`src/rtl/branch_history_queue.sv`:
```
// branch_history_queue: in-order queue of in-flight predicted branches.
// Three lanes allocate entries at the tail, three lanes resolve them by tag.
// Up to three consecutive resolved entries retire from the head each cycle
// and are presented, registered, to the gshare predictor update ports.
// A flush discards every entry younger than flush_tag_i.
// Optional feature: define BHQ_PERF_CNT_EN to build the branch and mispredict
// performance counters. Without it both perf outputs are tied to zero.
module branch_history_queue #(
  parameter int DEPTH      = 16,
  parameter int HIST_W     = 6,
  parameter int ADDR_WIDTH = 32,
  parameter int TAG_W      = $clog2(DEPTH)
) (
  input  logic                  clk,
  input  logic                  reset,
  input  logic                  alloc_valid_i_0,
  input  logic                  alloc_valid_i_1,
  input  logic                  alloc_valid_i_2,
  input  logic [ADDR_WIDTH-1:0] alloc_pc_i_0,
  input  logic [ADDR_WIDTH-1:0] alloc_pc_i_1,
  input  logic [ADDR_WIDTH-1:0] alloc_pc_i_2,
  input  logic [HIST_W-1:0]     alloc_hist_i_0,
  input  logic [HIST_W-1:0]     alloc_hist_i_1,
  input  logic [HIST_W-1:0]     alloc_hist_i_2,
  output logic [TAG_W-1:0]      alloc_tag_o_0,
  output logic [TAG_W-1:0]      alloc_tag_o_1,
  output logic [TAG_W-1:0]      alloc_tag_o_2,
  output logic                  alloc_ready_o,
  input  logic                  resolve_valid_i_0,
  input  logic                  resolve_valid_i_1,
  input  logic                  resolve_valid_i_2,
  input  logic [TAG_W-1:0]      resolve_tag_i_0,
  input  logic [TAG_W-1:0]      resolve_tag_i_1,
  input  logic [TAG_W-1:0]      resolve_tag_i_2,
  input  logic                  resolve_mispredict_i_0,
  input  logic                  resolve_mispredict_i_1,
  input  logic                  resolve_mispredict_i_2,
  input  logic                  flush_i,
  input  logic [TAG_W-1:0]      flush_tag_i,
  output logic                  update_valid_o_0,
  output logic                  update_valid_o_1,
  output logic                  update_valid_o_2,
  output logic [ADDR_WIDTH-1:0] update_pc_o_0,
  output logic [ADDR_WIDTH-1:0] update_pc_o_1,
  output logic [ADDR_WIDTH-1:0] update_pc_o_2,
  output logic [HIST_W-1:0]     update_hist_o_0,
  output logic [HIST_W-1:0]     update_hist_o_1,
  output logic [HIST_W-1:0]     update_hist_o_2,
  output logic                  update_mispredict_o_0,
  output logic                  update_mispredict_o_1,
  output logic                  update_mispredict_o_2,
  output logic [TAG_W:0]        count_o,
  output logic [31:0]           perf_branches_o,
  output logic [31:0]           perf_mispredicts_o
);

  localparam int LANES = 3;
  localparam logic [TAG_W:0] DEPTH_C = (TAG_W+1)'(DEPTH);
  localparam logic [TAG_W:0] LANES_C = (TAG_W+1)'(LANES);

  logic [TAG_W-1:0]      head_r;
  logic [TAG_W-1:0]      tail_r;
  logic [TAG_W:0]        count_r;
  logic [DEPTH-1:0]      done_r;
  logic [DEPTH-1:0]      misp_r;
  logic [ADDR_WIDTH-1:0] pc_mem_r   [DEPTH];
  logic [HIST_W-1:0]     hist_mem_r [DEPTH];

  logic                  upd_valid_r [LANES];
  logic [ADDR_WIDTH-1:0] upd_pc_r    [LANES];
  logic [HIST_W-1:0]     upd_hist_r  [LANES];
  logic                  upd_misp_r  [LANES];

  logic                  alloc_valid_s [LANES];
  logic [ADDR_WIDTH-1:0] alloc_pc_s    [LANES];
  logic [HIST_W-1:0]     alloc_hist_s  [LANES];
  logic [TAG_W-1:0]      alloc_tag_s   [LANES];
  logic                  res_valid_s   [LANES];
  logic [TAG_W-1:0]      res_tag_s     [LANES];
  logic                  res_misp_s    [LANES];
  logic                  res_ok_s      [LANES];

  logic                  alloc_ready_s;
  logic                  alloc_fire_s;
  logic [TAG_W:0]        alloc_n_s;
  logic [TAG_W:0]        kept_s;
  logic [TAG_W:0]        drain_lim_s;
  logic [TAG_W:0]        drain_n_s;
  logic                  drain_stop_s;

  assign alloc_valid_s[0] = alloc_valid_i_0;
  assign alloc_valid_s[1] = alloc_valid_i_1;
  assign alloc_valid_s[2] = alloc_valid_i_2;
  assign alloc_pc_s[0]    = alloc_pc_i_0;
  assign alloc_pc_s[1]    = alloc_pc_i_1;
  assign alloc_pc_s[2]    = alloc_pc_i_2;
  assign alloc_hist_s[0]  = alloc_hist_i_0;
  assign alloc_hist_s[1]  = alloc_hist_i_1;
  assign alloc_hist_s[2]  = alloc_hist_i_2;
  assign res_valid_s[0]   = resolve_valid_i_0;
  assign res_valid_s[1]   = resolve_valid_i_1;
  assign res_valid_s[2]   = resolve_valid_i_2;
  assign res_tag_s[0]     = resolve_tag_i_0;
  assign res_tag_s[1]     = resolve_tag_i_1;
  assign res_tag_s[2]     = resolve_tag_i_2;
  assign res_misp_s[0]    = resolve_mispredict_i_0;
  assign res_misp_s[1]    = resolve_mispredict_i_1;
  assign res_misp_s[2]    = resolve_mispredict_i_2;

  // Allocation needs room for a full group of three; a flush cancels it.
  assign alloc_ready_s = (count_r <= (DEPTH_C - LANES_C));
  assign alloc_fire_s  = alloc_ready_s & ~flush_i;
  // Entries surviving a flush: head through flush_tag_i inclusive.
  assign kept_s        = {1'b0, flush_tag_i - head_r} + (TAG_W+1)'(1);

  // Pack valid allocate lanes onto consecutive tags starting at the tail.
  always_comb begin
    alloc_n_s = '0;
    for (int k = 0; k < LANES; k++) begin
      alloc_tag_s[k] = tail_r + alloc_n_s[TAG_W-1:0];
      if (alloc_valid_s[k]) alloc_n_s = alloc_n_s + (TAG_W+1)'(1);
      else                  alloc_n_s = alloc_n_s;
    end
  end

  // A resolve only counts when its tag lies inside the occupied window.
  always_comb begin
    for (int k = 0; k < LANES; k++) begin
      res_ok_s[k] = res_valid_s[k] & ({1'b0, res_tag_s[k] - head_r} < count_r);
    end
  end

  // Count consecutive done entries at the head, stopping at the first gap.
  always_comb begin
    if (flush_i) drain_lim_s = kept_s;
    else         drain_lim_s = count_r;
    drain_n_s    = '0;
    drain_stop_s = 1'b0;
    for (int k = 0; k < LANES; k++) begin
      if (!drain_stop_s && ((TAG_W+1)'(k) < drain_lim_s) && done_r[head_r + TAG_W'(k)]) begin
        drain_n_s = drain_n_s + (TAG_W+1)'(1);
      end else begin
        drain_stop_s = 1'b1;
      end
    end
  end

  // Pointers, occupancy, per-entry status bits and registered update lanes.
  always_ff @(posedge clk or negedge reset) begin
    if (!reset) begin
      head_r  <= '0;
      tail_r  <= '0;
      count_r <= '0;
      done_r  <= '0;
      misp_r  <= '0;
      for (int k = 0; k < LANES; k++) begin
        upd_valid_r[k] <= 1'b0;
        upd_pc_r[k]    <= '0;
        upd_hist_r[k]  <= '0;
        upd_misp_r[k]  <= 1'b0;
      end
    end else begin
      for (int k = 0; k < LANES; k++) begin
        if (res_ok_s[k]) begin
          done_r[res_tag_s[k]] <= 1'b1;
          misp_r[res_tag_s[k]] <= res_misp_s[k];
        end
      end
      for (int k = 0; k < LANES; k++) begin
        if ((TAG_W+1)'(k) < drain_n_s) begin
          done_r[head_r + TAG_W'(k)] <= 1'b0;
          upd_valid_r[k] <= 1'b1;
          upd_pc_r[k]    <= pc_mem_r[head_r + TAG_W'(k)];
          upd_hist_r[k]  <= hist_mem_r[head_r + TAG_W'(k)];
          upd_misp_r[k]  <= misp_r[head_r + TAG_W'(k)];
        end else begin
          upd_valid_r[k] <= 1'b0;
          upd_pc_r[k]    <= '0;
          upd_hist_r[k]  <= '0;
          upd_misp_r[k]  <= 1'b0;
        end
      end
      for (int k = 0; k < LANES; k++) begin
        if (alloc_fire_s && alloc_valid_s[k]) begin
          done_r[alloc_tag_s[k]] <= 1'b0;
          misp_r[alloc_tag_s[k]] <= 1'b0;
        end
      end
      head_r <= head_r + drain_n_s[TAG_W-1:0];
      if (flush_i) begin
        tail_r  <= flush_tag_i + TAG_W'(1);
        count_r <= kept_s - drain_n_s;
      end else if (alloc_fire_s) begin
        tail_r  <= tail_r + alloc_n_s[TAG_W-1:0];
        count_r <= count_r + alloc_n_s - drain_n_s;
      end else begin
        count_r <= count_r - drain_n_s;
      end
    end
  end

  // Payload storage; only entries inside the occupied window are ever read.
  always_ff @(posedge clk) begin
    for (int k = 0; k < LANES; k++) begin
      if (alloc_fire_s && alloc_valid_s[k]) begin
        pc_mem_r[alloc_tag_s[k]]   <= alloc_pc_s[k];
        hist_mem_r[alloc_tag_s[k]] <= alloc_hist_s[k];
      end
    end
  end

`ifdef BHQ_PERF_CNT_EN
  logic [31:0] perf_br_r;
  logic [31:0] perf_mis_r;
  logic [31:0] drain_mis_s;

  // Number of retiring entries that were mispredicted.
  always_comb begin
    drain_mis_s = '0;
    for (int k = 0; k < LANES; k++) begin
      if (((TAG_W+1)'(k) < drain_n_s) && misp_r[head_r + TAG_W'(k)]) drain_mis_s = drain_mis_s + 32'd1;
      else                                                            drain_mis_s = drain_mis_s;
    end
  end

  // Free-running, wrapping retirement counters.
  always_ff @(posedge clk or negedge reset) begin
    if (!reset) begin
      perf_br_r  <= 32'd0;
      perf_mis_r <= 32'd0;
    end else begin
      perf_br_r  <= perf_br_r + 32'(drain_n_s);
      perf_mis_r <= perf_mis_r + drain_mis_s;
    end
  end

  assign perf_branches_o    = perf_br_r;
  assign perf_mispredicts_o = perf_mis_r;
`else
  assign perf_branches_o    = 32'd0;
  assign perf_mispredicts_o = 32'd0;
`endif

  assign alloc_ready_o         = alloc_ready_s;
  assign alloc_tag_o_0         = alloc_tag_s[0];
  assign alloc_tag_o_1         = alloc_tag_s[1];
  assign alloc_tag_o_2         = alloc_tag_s[2];
  assign count_o               = count_r;
  assign update_valid_o_0      = upd_valid_r[0];
  assign update_valid_o_1      = upd_valid_r[1];
  assign update_valid_o_2      = upd_valid_r[2];
  assign update_pc_o_0         = upd_pc_r[0];
  assign update_pc_o_1         = upd_pc_r[1];
  assign update_pc_o_2         = upd_pc_r[2];
  assign update_hist_o_0       = upd_hist_r[0];
  assign update_hist_o_1       = upd_hist_r[1];
  assign update_hist_o_2       = upd_hist_r[2];
  assign update_mispredict_o_0 = upd_misp_r[0];
  assign update_mispredict_o_1 = upd_misp_r[1];
  assign update_mispredict_o_2 = upd_misp_r[2];

endmodule

```
`config.mk`:
```
export PLATFORM = ihp-sg13g2
export DESIGN_NAME = branch_history_queue
export DESIGN_NICKNAME = d
export VERILOG_FILES = /design/src/rtl/branch_history_queue.sv
export SDC_FILE = /design/constraint.sdc
export NUM_CORES = 2
export LEC_CHECK = 0
export ABC_AREA = 1
export BUFFER_PORTS_ARGS = -buffer_cell sg13g2_buf_1
export CORE_MARGIN = 24
export CORE_UTILIZATION = 33
export DETAILED_ROUTE_END_ITERATION = 7
export PLACE_DENSITY = 0.57
export SLEW_MARGIN = 40
export SYNTH_ARGS = -nofsm -noshare
export SYNTH_HDL_FRONTEND = slang
export SYNTH_SLANG_ARGS = --single-unit
export TNS_END_PERCENT = 100
```
`constraint.sdc`:
```
create_clock -name clk -period 4.37 [get_ports clk]
set_input_delay 0.2185 -clock clk [delete_from_list [all_inputs] [get_ports clk]]
set_output_delay 0.2185 -clock clk [all_outputs]
set_load 0.005 [all_outputs]
```
`ihp-sg13g2_excerpts/config.mk`:
```
# From ihp-sg13g2/config.mk (excerpt)
# A value set with ?= is a default, which the design's own settings replace.
export DONT_USE_CELLS += \
sg13g2_lgcp_1 \
sg13g2_sighold \
sg13g2_slgcp_1 \
sg13g2_dfrbp_2
export IO_PLACER_V ?= Metal2
export IO_PLACER_H ?= Metal3
export CORE_MARGIN ?= 17.5
export PLACE_DENSITY ?= 0.65
export MIN_ROUTING_LAYER    ?= Metal2
export MAX_ROUTING_LAYER    ?= Metal5
```
`ihp-sg13g2_excerpts/tech.lef`:
```
# From ihp-sg13g2/lef/sg13g2_tech.lef (excerpt)
LAYER Metal1
  TYPE ROUTING ;
  DIRECTION HORIZONTAL ;
  PITCH 0.42 ;
  WIDTH 0.16 ;
END Metal1
LAYER Metal2
  TYPE ROUTING ;
  DIRECTION VERTICAL ;
  PITCH 0.48 ;
  WIDTH 0.20 ;
END Metal2
LAYER Metal3
  TYPE ROUTING ;
  DIRECTION HORIZONTAL ;
  PITCH 0.42 ;
  WIDTH 0.20 ;
END Metal3
LAYER Metal4
  TYPE ROUTING ;
  DIRECTION VERTICAL ;
  PITCH 0.48 ;
  WIDTH 0.20 ;
END Metal4
LAYER Metal5
  TYPE ROUTING ;
  DIRECTION HORIZONTAL ;
  PITCH 0.42 ;
  WIDTH 0.20 ;
END Metal5
# From ihp-sg13g2/lef/sg13g2_stdcell.lef (excerpt)
SITE CoreSite
  CLASS CORE ;
  SIZE 0.48 BY 3.78 ;
END CoreSite
```
`ihp-sg13g2_excerpts/setRC.tcl`:
```
# From ihp-sg13g2/setRC.tcl (excerpt)
# kohm/um and pF/um, for estimates until the routed wires are extracted.
set_layer_rc -layer Metal2 -resistance 2.53519E-03 -capacitance 1.69121E-04
set_layer_rc -layer Metal3 -resistance 1.54329E-03 -capacitance 1.82832E-04
set_layer_rc -layer Metal4 -resistance 6.31424E-04 -capacitance 1.66454E-04
set_layer_rc -layer Metal5 -resistance 6.84051E-04 -capacitance 8.57431E-05
set_wire_rc -signal -resistance 2.07259E-03 -capacitance 1.73072E-04
set_wire_rc -clock -resistance 2.48603E-03 -capacitance 1.44812E-04
```
`ihp-sg13g2_excerpts/cells.lib`:
```
/* Parts of the Liberty data used for synthesis and timing (excerpt, values as in the source).
   Cells: for some kinds of gate, the type with the most total area after synthesis. It also covers
   part of the worst setup path after synthesis. Delay tables are given for some arcs of that path,
   cut to the rows and columns near its slews and loads. The other tables are samples, cut to their
   first index points. Everything else is left out. */
/* ihp-sg13g2/lib/sg13g2_stdcell_typ_1p20V_25C.lib */
library (sg13g2_stdcell_typ_1p20V_25C) {
  delay_model : table_lookup;
  capacitive_load_unit (1,pf);
  leakage_power_unit : "1pW";
  time_unit : "1ns";
  voltage_unit : "1V";
  input_threshold_pct_fall : 50;
  input_threshold_pct_rise : 50;
  nom_temperature : 25;
  nom_voltage : 1.2;
  output_threshold_pct_fall : 50;
  output_threshold_pct_rise : 50;
  slew_lower_threshold_pct_fall : 20;
  slew_lower_threshold_pct_rise : 20;
  slew_upper_threshold_pct_fall : 80;
  slew_upper_threshold_pct_rise : 80;
  operating_conditions (sg13g2_stdcell_typ_1p20V_25C) {
    process : 1;
    temperature : 25;
    voltage : 1.2;
  }
  power_lut_template (POWER_7x7ds1) {
    variable_1 : input_transition_time;
    variable_2 : total_output_net_capacitance;
  }
  lu_table_template (TIMING_DELAY_7x7ds1) {
    variable_1 : input_net_transition;
    variable_2 : total_output_net_capacitance;
  }
  power_lut_template (passive_POWER_7x1ds1) {
    variable_1 : input_transition_time;
  }
  cell (sg13g2_a21oi_1) {
    area : 9.072;
    cell_leakage_power : 114.477;
    pin (Y) {
      direction : "output";
      function : "!((A1*A2)+B1)";
      internal_power () {
        related_pin : "B1";
        rise_power (POWER_7x7ds1) {
          index_1 ("0.0186, 0.0966");
          index_2 ("0.001, 0.0234, 0.039");
          values ( \
            "0.00220478, 0.00264468, 0.0026041", \
            "0.00214634, 0.00240001, 0.00244723" \
          );
        }
      }
    }
    pin (A1) {
      direction : "input";
      capacitance : 0.00301392;
      rise_capacitance : 0.00298592;
      fall_capacitance : 0.00304192;
    }
    pin (A2) {
      direction : "input";
      capacitance : 0.00304949;
      rise_capacitance : 0.00309582;
      fall_capacitance : 0.00300316;
    }
    pin (B1) {
      direction : "input";
      capacitance : 0.00287829;
      rise_capacitance : 0.0029488;
      fall_capacitance : 0.00280779;
    }
  }
  cell (sg13g2_a21oi_2) {
    area : 14.5152;
    pin (Y) {
      direction : "output";
      function : "!((A1*A2)+B1)";
      timing () {
        related_pin : "A1";
        timing_sense : negative_unate;
        timing_type : combinational;
        cell_rise (TIMING_DELAY_7x7ds1) {
          index_1 ("0.0186, 0.0966");
          index_2 ("0.001, 0.0468");
          values ( \
            "0.0426892, 0.17852", \
            "0.0672979, 0.210893" \
          );
        }
        cell_fall (TIMING_DELAY_7x7ds1) {
          index_1 ("0.0186, 0.0966");
          index_2 ("0.001, 0.0468");
          values ( \
            "0.0360945, 0.133629", \
            "0.0637239, 0.17566" \
          );
        }
      }
    }
    pin (A1) {
      direction : "input";
      capacitance : 0.00581304;
      rise_capacitance : 0.00575811;
      fall_capacitance : 0.00586796;
    }
    pin (A2) {
      direction : "input";
      capacitance : 0.00608028;
      rise_capacitance : 0.00617136;
      fall_capacitance : 0.0059892;
    }
    pin (B1) {
      direction : "input";
      capacitance : 0.00564011;
      rise_capacitance : 0.00578165;
      fall_capacitance : 0.00549856;
    }
  }
  cell (sg13g2_buf_8) {
    area : 23.5872;
    pin (X) {
      direction : "output";
      function : "A";
      timing () {
        related_pin : "A";
        timing_sense : positive_unate;
        timing_type : combinational;
        cell_rise (TIMING_DELAY_7x7ds1) {
          index_1 ("0.0186, 0.0966");
          index_2 ("0.001, 0.1872");
          values ( \
            "0.0558704, 0.128711", \
            "0.0936785, 0.167695" \
          );
        }
      }
    }
    pin (A) {
      direction : "input";
      capacitance : 0.00856578;
      rise_capacitance : 0.00870885;
      fall_capacitance : 0.00842272;
    }
  }
  cell (sg13g2_dfrbpq_1) {
    area : 48.9888;
    cell_leakage_power : 510.516;
    pin (Q) {
      direction : "output";
      function : "IQ";
      timing () {
        related_pin : "CLK";
        timing_sense : non_unate;
        timing_type : rising_edge;
        cell_rise (TIMING_DELAY_7x7ds1) {
          index_1 ("0.0186, 0.0966, 0.174");
          index_2 ("0.001, 0.0234");
          values ( \
            "0.156312, 0.221556", \
            "0.193883, 0.259702", \
            "0.219552, 0.28525" \
          );
        }
      }
    }
    pin (CLK) {
      direction : "input";
      capacitance : 0.00276968;
      rise_capacitance : 0.00296935;
      fall_capacitance : 0.00253673;
      internal_power () {
        rise_power (passive_POWER_7x1ds1) {
          index_1 ("0.0186, 0.0966, 0.174");
          values ( \
            "0.0110468, 0.0106605, 0.0106869" \
          );
        }
      }
    }
    pin (D) {
      direction : "input";
      capacitance : 0.00141962;
      rise_capacitance : 0.00140953;
      fall_capacitance : 0.00142972;
    }
    pin (RESET_B) {
      direction : "input";
      capacitance : 0.00508666;
      rise_capacitance : 0.00509659;
      fall_capacitance : 0.00507838;
    }
    ff (IQ,IQN) {
      clear : "RESET_B'";
      clocked_on : "CLK";
      next_state : "D";
    }
  }
  cell (sg13g2_inv_4) {
    area : 10.8864;
    pin (Y) {
      direction : "output";
      function : "!(A)";
      timing () {
        related_pin : "A";
        timing_sense : negative_unate;
        timing_type : combinational;
        cell_rise (TIMING_DELAY_7x7ds1) {
          index_1 ("0.0186, 0.0966");
          index_2 ("0.001, 0.0936");
          values ( \
            "0.01671, 0.0844096", \
            "0.031066, 0.126824" \
          );
        }
      }
    }
    pin (A) {
      direction : "input";
      capacitance : 0.0112211;
      rise_capacitance : 0.0114223;
      fall_capacitance : 0.0110198;
    }
  }
  cell (sg13g2_nand2_1) {
    area : 7.2576;
    pin (Y) {
      direction : "output";
      function : "!(A*B)";
      timing () {
        related_pin : "A";
        timing_sense : negative_unate;
        timing_type : combinational;
        cell_rise (TIMING_DELAY_7x7ds1) {
          index_1 ("0.0186, 0.0966");
          index_2 ("0.001, 0.0234");
          values ( \
            "0.022718, 0.0868603", \
            "0.0437056, 0.129513" \
          );
        }
      }
    }
    pin (A) {
      direction : "input";
      capacitance : 0.00288593;
      rise_capacitance : 0.00292764;
      fall_capacitance : 0.00284422;
    }
    pin (B) {
      direction : "input";
      capacitance : 0.00297812;
      rise_capacitance : 0.00309603;
      fall_capacitance : 0.0028602;
    }
  }
  cell (sg13g2_nor2_1) {
    area : 7.2576;
    cell_leakage_power : 82.9235;
    pin (Y) {
      direction : "output";
      function : "!(A+B)";
    }
    pin (A) {
      direction : "input";
      capacitance : 0.00304068;
      rise_capacitance : 0.00301218;
      fall_capacitance : 0.00306918;
    }
    pin (B) {
      direction : "input";
      capacitance : 0.00291906;
      rise_capacitance : 0.00299277;
      fall_capacitance : 0.00284534;
    }
  }
}
```
; Yosys cells after proc, flatten, opt, wreduce, memory -nomap -nowiden
; Memories as Yosys holds them, arrays and structs flattened.
; Index checks and enable logic that the tools add are counted.
[op_classes]
add_sub_neg = 20
n_lt_le_gt_ge = 28
mux = 79
n_bitwise = 23
n_reduce_logical = 19
[ops]
columns = cell, count
row1 = $mux 16, 15
row2 = $and 16x16->16, 9
row3 = $mux 32, 3
row4 = $not 16->16, 6
row5 = $bwmux 16, 3
row6 = $or 16x16->16, 3
row7 = $lt 4x5->1 const B, 9
row8 = $demux 1 s4, 9
row9 = $ge 4x1->1 const B, 9
row10 = $mux 5, 7
row11 = $mux 1, 31
row12 = $bmux 1 s4, 6
row13 = $add 5x1->5 const B, 4
row14 = $lt 1x5->1 const A, 4
row15 = $mux 6, 3
row16 = $logic_and 1x1->1, 17
row17 = $add 4x4->4, 4
row18 = $sub 4x4->4, 4
row19 = $lt 4x5->1, 3
row20 = $sub 5x5->5, 3
row21 = $lt 2x5->1 const A, 2
row22 = $add 4x1->4 const B, 2
row23 = $mux 4, 2
row24 = $add 4x1->5 const B, 1
row25 = 7 further kinds, 10
[totals]
regBits = 165
mem_bits_rw = 608
in_bits = 142
mem_count = 2
[mem_list]
columns = name, words, word_bits, rd, rd_ports_with_merged_regs, write_ports, line
row1 = pc_mem_r, 16, 32, 3, 0, 3, 66  ; logic [ADDR_WIDTH-1:0] pc_mem_r [DEPTH];
row2 = hist_mem_r, 16, 6, 3, 0, 3, 67  ; logic [HIST_W-1:0] hist_mem_r [DEPTH];

; Longest topological paths before layout
[logic_depth]
depth_word = 24
mapped_depth = 32

; Worst setup path before layout
; No wires, ideal clock.
[synth_path]
kind = register -> register
start = register head_r[1]
end = register count_r[4] (netlist: count_o[4])
arrival_time_ps = 2014
required_time_ps = 4252
path_slack_ps = 2238
path_stages_with_launch = 32
path_buffers = 8
synth_period_minus_slack_ps = 2132
cell_sequence = dfrbpq_1 > buf_8 > nand2_2 > buf_8 > inv_4 > buf_8 > nand2_2 > nand2_2 > buf_8 > a21oi_2 > buf_8 > inv_4 > buf_8 > a21oi_1 > o21ai_1 > nor2b_2 > nand2_2 > buf_8 > inv_4 > nand2_2 > nand2_2 > buf_8 > nand2_2 > a21oi_2 > nand2_2 > nand2_2 > nand3_1 > nand2_2 > nand2_2 > nand2_1 > nand2_1 > nand2_1
[synth_between]
elab_chain_len = 15
elab_cells_between_ends = 32
[synth_lines]
columns = element, line
row1 = "start, declared", 61  ; logic [TAG_W-1:0] head_r;
row2 = "start signal, assigned", 189  ; head_r <= head_r + drain_n_s[TAG_W-1:0];
row3 = "parallel branches: the longest is 14 deep, another holds $add 4x1->5", n/a
row4 = $mux 5 *, 190  ; if (flush_i) begin
row5 = "end signal, assigned", 192  ; count_r <= kept_s - drain_n_s;
row6 = "end signal, assigned", 195  ; count_r <= count_r + alloc_n_s - drain_n_s;
row7 = "end signal, assigned", 197  ; count_r <= count_r - drain_n_s;
row8 = "end, declared", 63  ; logic [TAG_W:0] count_r;
; Every way passes the cells marked *. The select of a mux whose other input is x is not followed.
; A chain may end at the register's enable or synchronous reset.

; Worst setup path in the final report
[layout_path]
start = register head_r[0]
end = register upd_pc_r (netlist bit update_pc_o_2[1])
[layout_between]
elab_chain_len = 14
elab_cells_between_ends = 30
[layout_lines]
columns = element, line
row1 = "parallel branches: the longest is 13 deep, another holds $add 4x1->5", n/a
row2 = $mux 32 *, 170  ; if ((TAG_W+1)'(k) < drain_n_s) begin
row3 = "end signal, assigned by index", 173  ; upd_pc_r[k] <= pc_mem_r[head_r + TAG_W'(k)];
row4 = "end, declared", 70  ; logic [ADDR_WIDTH-1:0] upd_pc_r [LANES];
; Marked as above.

; Cells and area after synthesis, for the excerpt's cell types
[synth_cells_by_type]
columns = lib_cell, count, total_area_um2
row1 = dfrbpq_1, 773, 37868.3
row2 = a21oi_1, 1221, 11076.9
row3 = nor2_1, 1176, 8534.9
row4 = nand2_1, 988, 7170.5
row5 = buf_8, 15, 353.8
row6 = inv_4, 6, 65.3
row7 = a21oi_2, 3, 43.5
row8 = other types (27), 3777, 36091.7
row9 = total, 7959, 101205.1

; Cell delays on the worst setup path before layout
; No wires, ideal clock.
[synth_launch]
kind = register -> register
launch_clock_arrival_ns = 0.0000
[synth_path_arcs]
columns = lib_cell, pins, edges, input_slew_ns, fanout, load_pF, arc_delay_ns
row1 = dfrbpq_1, CLK->Q, rise->rise, 0.0000, 1, 0.0087, 0.1698
row2 = buf_8, A->X, rise->rise, 0.0467, 4, 0.0292, 0.0806
row3 = nand2_2, B->Y, rise->fall, 0.0292, 1, 0.0084, 0.0532
row4 = buf_8, A->X, fall->fall, 0.0382, 10, 0.0395, 0.0860
row5 = inv_4, A->Y, fall->rise, 0.0308, 1, 0.0087, 0.0250
row6 = buf_8, A->X, rise->rise, 0.0189, 7, 0.0266, 0.0660
row7 = nand2_2, A->Y, rise->fall, 0.0267, 5, 0.0178, 0.0675
row8 = nand2_2, A->Y, fall->rise, 0.0658, 1, 0.0087, 0.0453
row9 = buf_8, A->X, rise->rise, 0.0480, 8, 0.0258, 0.0799
row10 = a21oi_2, A1->Y, rise->fall, 0.0277, 1, 0.0084, 0.0554
row11 = buf_8, A->X, fall->fall, 0.0457, 8, 0.0315, 0.0868
row12 = inv_4, A->Y, fall->rise, 0.0282, 1, 0.0087, 0.0244
row13 = [8 not listed], n/a, n/a, n/a, n/a, n/a, n/a
row14 = nand2_2, B->Y, fall->rise, 0.0611, 1, 0.0087, 0.0506
row15 = buf_8, A->X, rise->rise, 0.0463, 6, 0.0302, 0.0808
row16 = nand2_2, A->Y, rise->fall, 0.0297, 3, 0.0116, 0.0547
row17 = a21oi_2, A1->Y, fall->rise, 0.0504, 3, 0.0125, 0.0877
row18 = nand2_2, B->Y, rise->fall, 0.0858, 1, 0.0055, 0.0650
row19 = nand2_2, A->Y, fall->rise, 0.0359, 3, 0.0117, 0.0412
row20 = nand3_1, A->Y, rise->fall, 0.0421, 2, 0.0083, 0.0974
row21 = nand2_2, A->Y, fall->rise, 0.0958, 1, 0.0057, 0.0480
row22 = nand2_2, A->Y, rise->fall, 0.0372, 1, 0.0028, 0.0370
row23 = nand2_1, A->Y, fall->rise, 0.0308, 1, 0.0029, 0.0318
row24 = nand2_1, A->Y, rise->fall, 0.0328, 1, 0.0028, 0.0423
row25 = nand2_1, A->Y, fall->rise, 0.0320, 1, 0.0014, 0.0276
[synth_path_end]
arrival_time_ns = 2.0141
required_time_ns = 4.2522
path_slack_ns = 2.2381

==> run summary <==
The flow ran to the end, but the final reports show violations. The final reports fail on max-fanout violations. Worst-case headroom to the max-slew limit: 63.7%. In this run the cell area measured after placement is 0.108 mm2. Setup repair after global routing left no endpoint under its margin. For the number of warnings printed during yosys synthesis, the log shows 1. The clock period could shrink to 3.71 ns.

The run gives 344 as the boundary pin count. The count of nets left with antenna violations once routing finished came out at 0. The top cell types in the final layout, fill and taps aside, are sg13g2_buf_1 (1,372), sg13g2_a21oi_1 (1,221), sg13g2_nor2_1 (1,176). The launch point of the critical path is head_r[0]$_DFF_PN0_. The flop and latch count out of synthesis is 773. The clock passes through at most 3 buffers. The kind of capture point of the worst setup path is a register. The design received a total of 0 well taps at floorplan. Synthesis instantiated 34 different standard cells from the library. The via count of the first global-routing pass is 60,700. The max-capacitance violation count came out at 0. The detailed router finished its first iteration with 7,151 violations. The number of gates resized after CTS was 0.

Clock-pin slew was measured on the worst setup and hold paths at 0.03 ns. In this run, the clock network consumes 16.9% of the power. Of the total power, combinational logic draws 42.7%. The data required time of the critical path was 4.63 ns; the final instance area was 0.115 mm2.

The routed length per instance was 44.1 um. The overall fraction of global-route tracks in use is 13.9%. The cell that appears most often on the critical path is sg13g2_buf_1. In the routed design, unresolved DRC markers number 0. The critical register-to-register path startpoint was head_r[0]$_DFF_PN0_. The library cell used most frequently in the layout, excluding fill and tap cells, is sg13g2_buf_1. The run gives 0.0160 W as the power spent charging and discharging nets. The die covers 0.362 mm2.

The run gives 0.594 as the placer's final routability congestion estimate. The wire-length estimate of the detail-placed layout is 331 mm. The post-route netlist has 2.03% of its cells at a drive strength greater than 1. The period utilization is 84.9%. The maximum single-stage delay on the critical path was 0.62 ns. Once the floorplan was initialized, standard cells occupied 33.4% of the core. For the aggregate global routing overflow, the log shows 0. The sequential fraction of design power was 40.3%.

For this run, the top clock speed supported by timing is 270 MHz. Dividing total power by cell area gives a power density of 348 mW/mm2. The horizontal die dimension is 602 um, and the synthesis-to-layout area growth is 13.4%. The max-slew violation count is 0.

Traced cell by cell, the critical path runs through buf_1 -> buf_1 -> buf_1 -> buf_1 -> buf_1 -> buf_1 -> buf_1 -> buf_1 -> nor2_1 -> a21oi_1 -> o21ai_1 -> nand4_1 -> and3_1. The largest net degree at the start of global routing is 17, and the initial antenna violation count is 28. Synthesis handed over a netlist of 7,959 instances. The switching part of the total power was 40.1%; the count of hold buffers inserted by post-cts repair was 27.

The most instantiated flip-flop cell in the synthesis netlist was sg13g2_dfrbpq_1. The wire length reported by the detailed router came out at 406 mm. The cell sitting at the root of the clock tree is a sg13g2_buf_16. Internal power comes to 0.0239 W. Maximum resistive drop on vdd: 0.0169 V.

The average instance in the mapped netlist occupies 12.7 um2. For the combined area of all synthesized cells, the log shows 0.101 mm2. The number of input and output port buffers inserted was 279. For the final-report setup violation count, the log shows 0.

The setup path with the least slack is of type reg -> reg. Counting every sink on the clock net gives 773. In this run the worst path has a maximum fanout of 8. The area of the placeable core came out at 0.303 mm2.

Across all hold checks on the routed design, the worst slack comes to 0.0976 ns. The actual slew at the worst max-slew pin was 0.910 ns; the y dimension of the die was 602 um. In this run the most critical hold path is launched from alloc_pc_i_2[10]. Setup total negative slack on the finished layout was measured at 0 ns. The number of hold violations in the final report is 0. Data arrives at the worst endpoint at 3.97 ns.

In this run the static leakage power is 12,200 nW. Number of buffers created by CTS: 114. The per-cell via count in the routed design is 7.17. The net count of the finished layout is 9,323. Among all stages on the critical path, the largest delay is contributed by sg13g2_o21ai_1.

The source-to-sink clock delay at the later pin of the worst-skew pair is 0.40 ns, and the overall power after layout is 0.0399 W. The first global-routing pass estimated 548 mm of wire. The path class of the tightest hold or removal check is in -> reg. Of the synthesized area, sequential elements account for 37.4%. Kind of start point of the critical path: a register. The number of buffers inserted by post-CTS setup repair is 0, and the routed via count is 66,000. Clock skew on the completed layout was measured at 0.0120 ns. The tools report the number of max-fanout violations in the final report as 1. CTS built an H-tree with a depth of 4. The pre-antenna-repair detailed-routing pass consisted of 6 iterations. The standard-cell row count is 145. TritonCTS built the clock tree.
-- kinds of logic after synthesis --
family	after synthesis	synth area share (%)
compound gates	2879	28.7
xor+xnor	40	0.574
buf+inv	1395	10.0
flops	773	37.4
mux	134	2.40
other cells	2	0.0143
simple gates	2736	20.9
-- layer usage --
layer	global-route usage, %	routed length (um)
Metal3	23.8	190000
Metal5	0.429	5080
Metal4	1.92	41400
Metal2	30.0	169000
-- worst paths after layout --
check | endpoint | slack (ns) | cells past startpoint
min | pc_mem_r[11][10]$_DFFE_PP_ | 0.1 | 3
min in group asynchronous | update_pc_o_0[0]$_DFF_PN0_ | 0.73 | 2
max reg2reg | update_pc_o_2[1]$_DFF_PN0_ | 0.66 | 13
min reg2reg | pc_mem_r[12][25]$_DFFE_PP_ | 0.32 | 2
max | update_pc_o_2[1]$_DFF_PN0_ | 0.66 | 13
max in group asynchronous | update_pc_o_1[8]$_DFF_PN0_ | 2.82 | 5
-- cell type report --
class,instances,area [um2]
diodes,14,76.2
repair buffers,1424,10600
inverters,407,2250
clock buffers,130,5880
flip-flops and latches,773,37900
fillers,19900,189000
multi-input cells,5789,53200
tie cells,672,4880
-- per-stage QoR --
stage,setup slack (ns),utilization [%],cells
after floorplan,2.24,-,8629
after global placement,0.826,35.7,9037
after detailed placement,0.788,35.7,9037
after CTS,0.721,37.8,9194
after global routing,0.561,37.8,9204
final,0.659,37.8,9209
-- sequential cells by signal, summed over array words and instances (netlist names), 6 cells and up --
name             flops
update_hist_o_2      6
misp_r              16
update_pc_o_0       32
update_pc_o_2       32
update_hist_o_0      6
update_pc_o_1       32
done_r              16
update_hist_o_1      6
hist_mem_r          96
pc_mem_r           512
-- critical path: cells and delay by family (launching register included) --
family                 cells  cell delay [ns]
buffers and inverters      8             1.86
AOI/OAI and AO/OA          2             1.10
and+or+nand+nor            3             0.39
DFF                        1             0.21
-- synth_stat cells, types with 6 or more instances --
cell	count	area (um2)
sg13g2_a21o_1	53	673
sg13g2_a21oi_1	1221	11100
sg13g2_a221oi_1	319	4630
sg13g2_a22oi_1	536	5810
sg13g2_and2_1	94	853
sg13g2_and3_1	18	229
sg13g2_buf_1	768	5570
sg13g2_buf_2	183	1660
sg13g2_buf_4	22	319
sg13g2_buf_8	15	354
sg13g2_dfrbpq_1	773	37900
sg13g2_inv_1	401	2180
sg13g2_inv_4	6	65.3
sg13g2_mux2_1	134	2430
sg13g2_nand2_1	988	7170
sg13g2_nand2_2	18	196
sg13g2_nand2b_1	79	717
sg13g2_nand3_1	194	1760
sg13g2_nand4_1	57	621
sg13g2_nor2_1	1176	8530
sg13g2_nor2b_1	46	417
sg13g2_nor3_1	50	454
sg13g2_nor4_1	8	87.1
sg13g2_o21ai_1	747	6780
sg13g2_xnor2_1	31	450
sg13g2_xor2_1	9	131
-- power groups by stage --
stage / Combinational [W] / Sequential, W / Clock (W)
final: 0.0170 / 0.0161 / 0.00676
after global routing: 0.0183 / 0.0163 / 0.00697
after CTS: 0.0165 / 0.0160 / 0.00670
after detailed placement: 0.0164 / 0.0161 / 0
after global placement: 0.0162 / 0.0161 / 0
after floorplan: 0.0106 / 0.0151 / 0
Power figures use the tool's default switching activity.
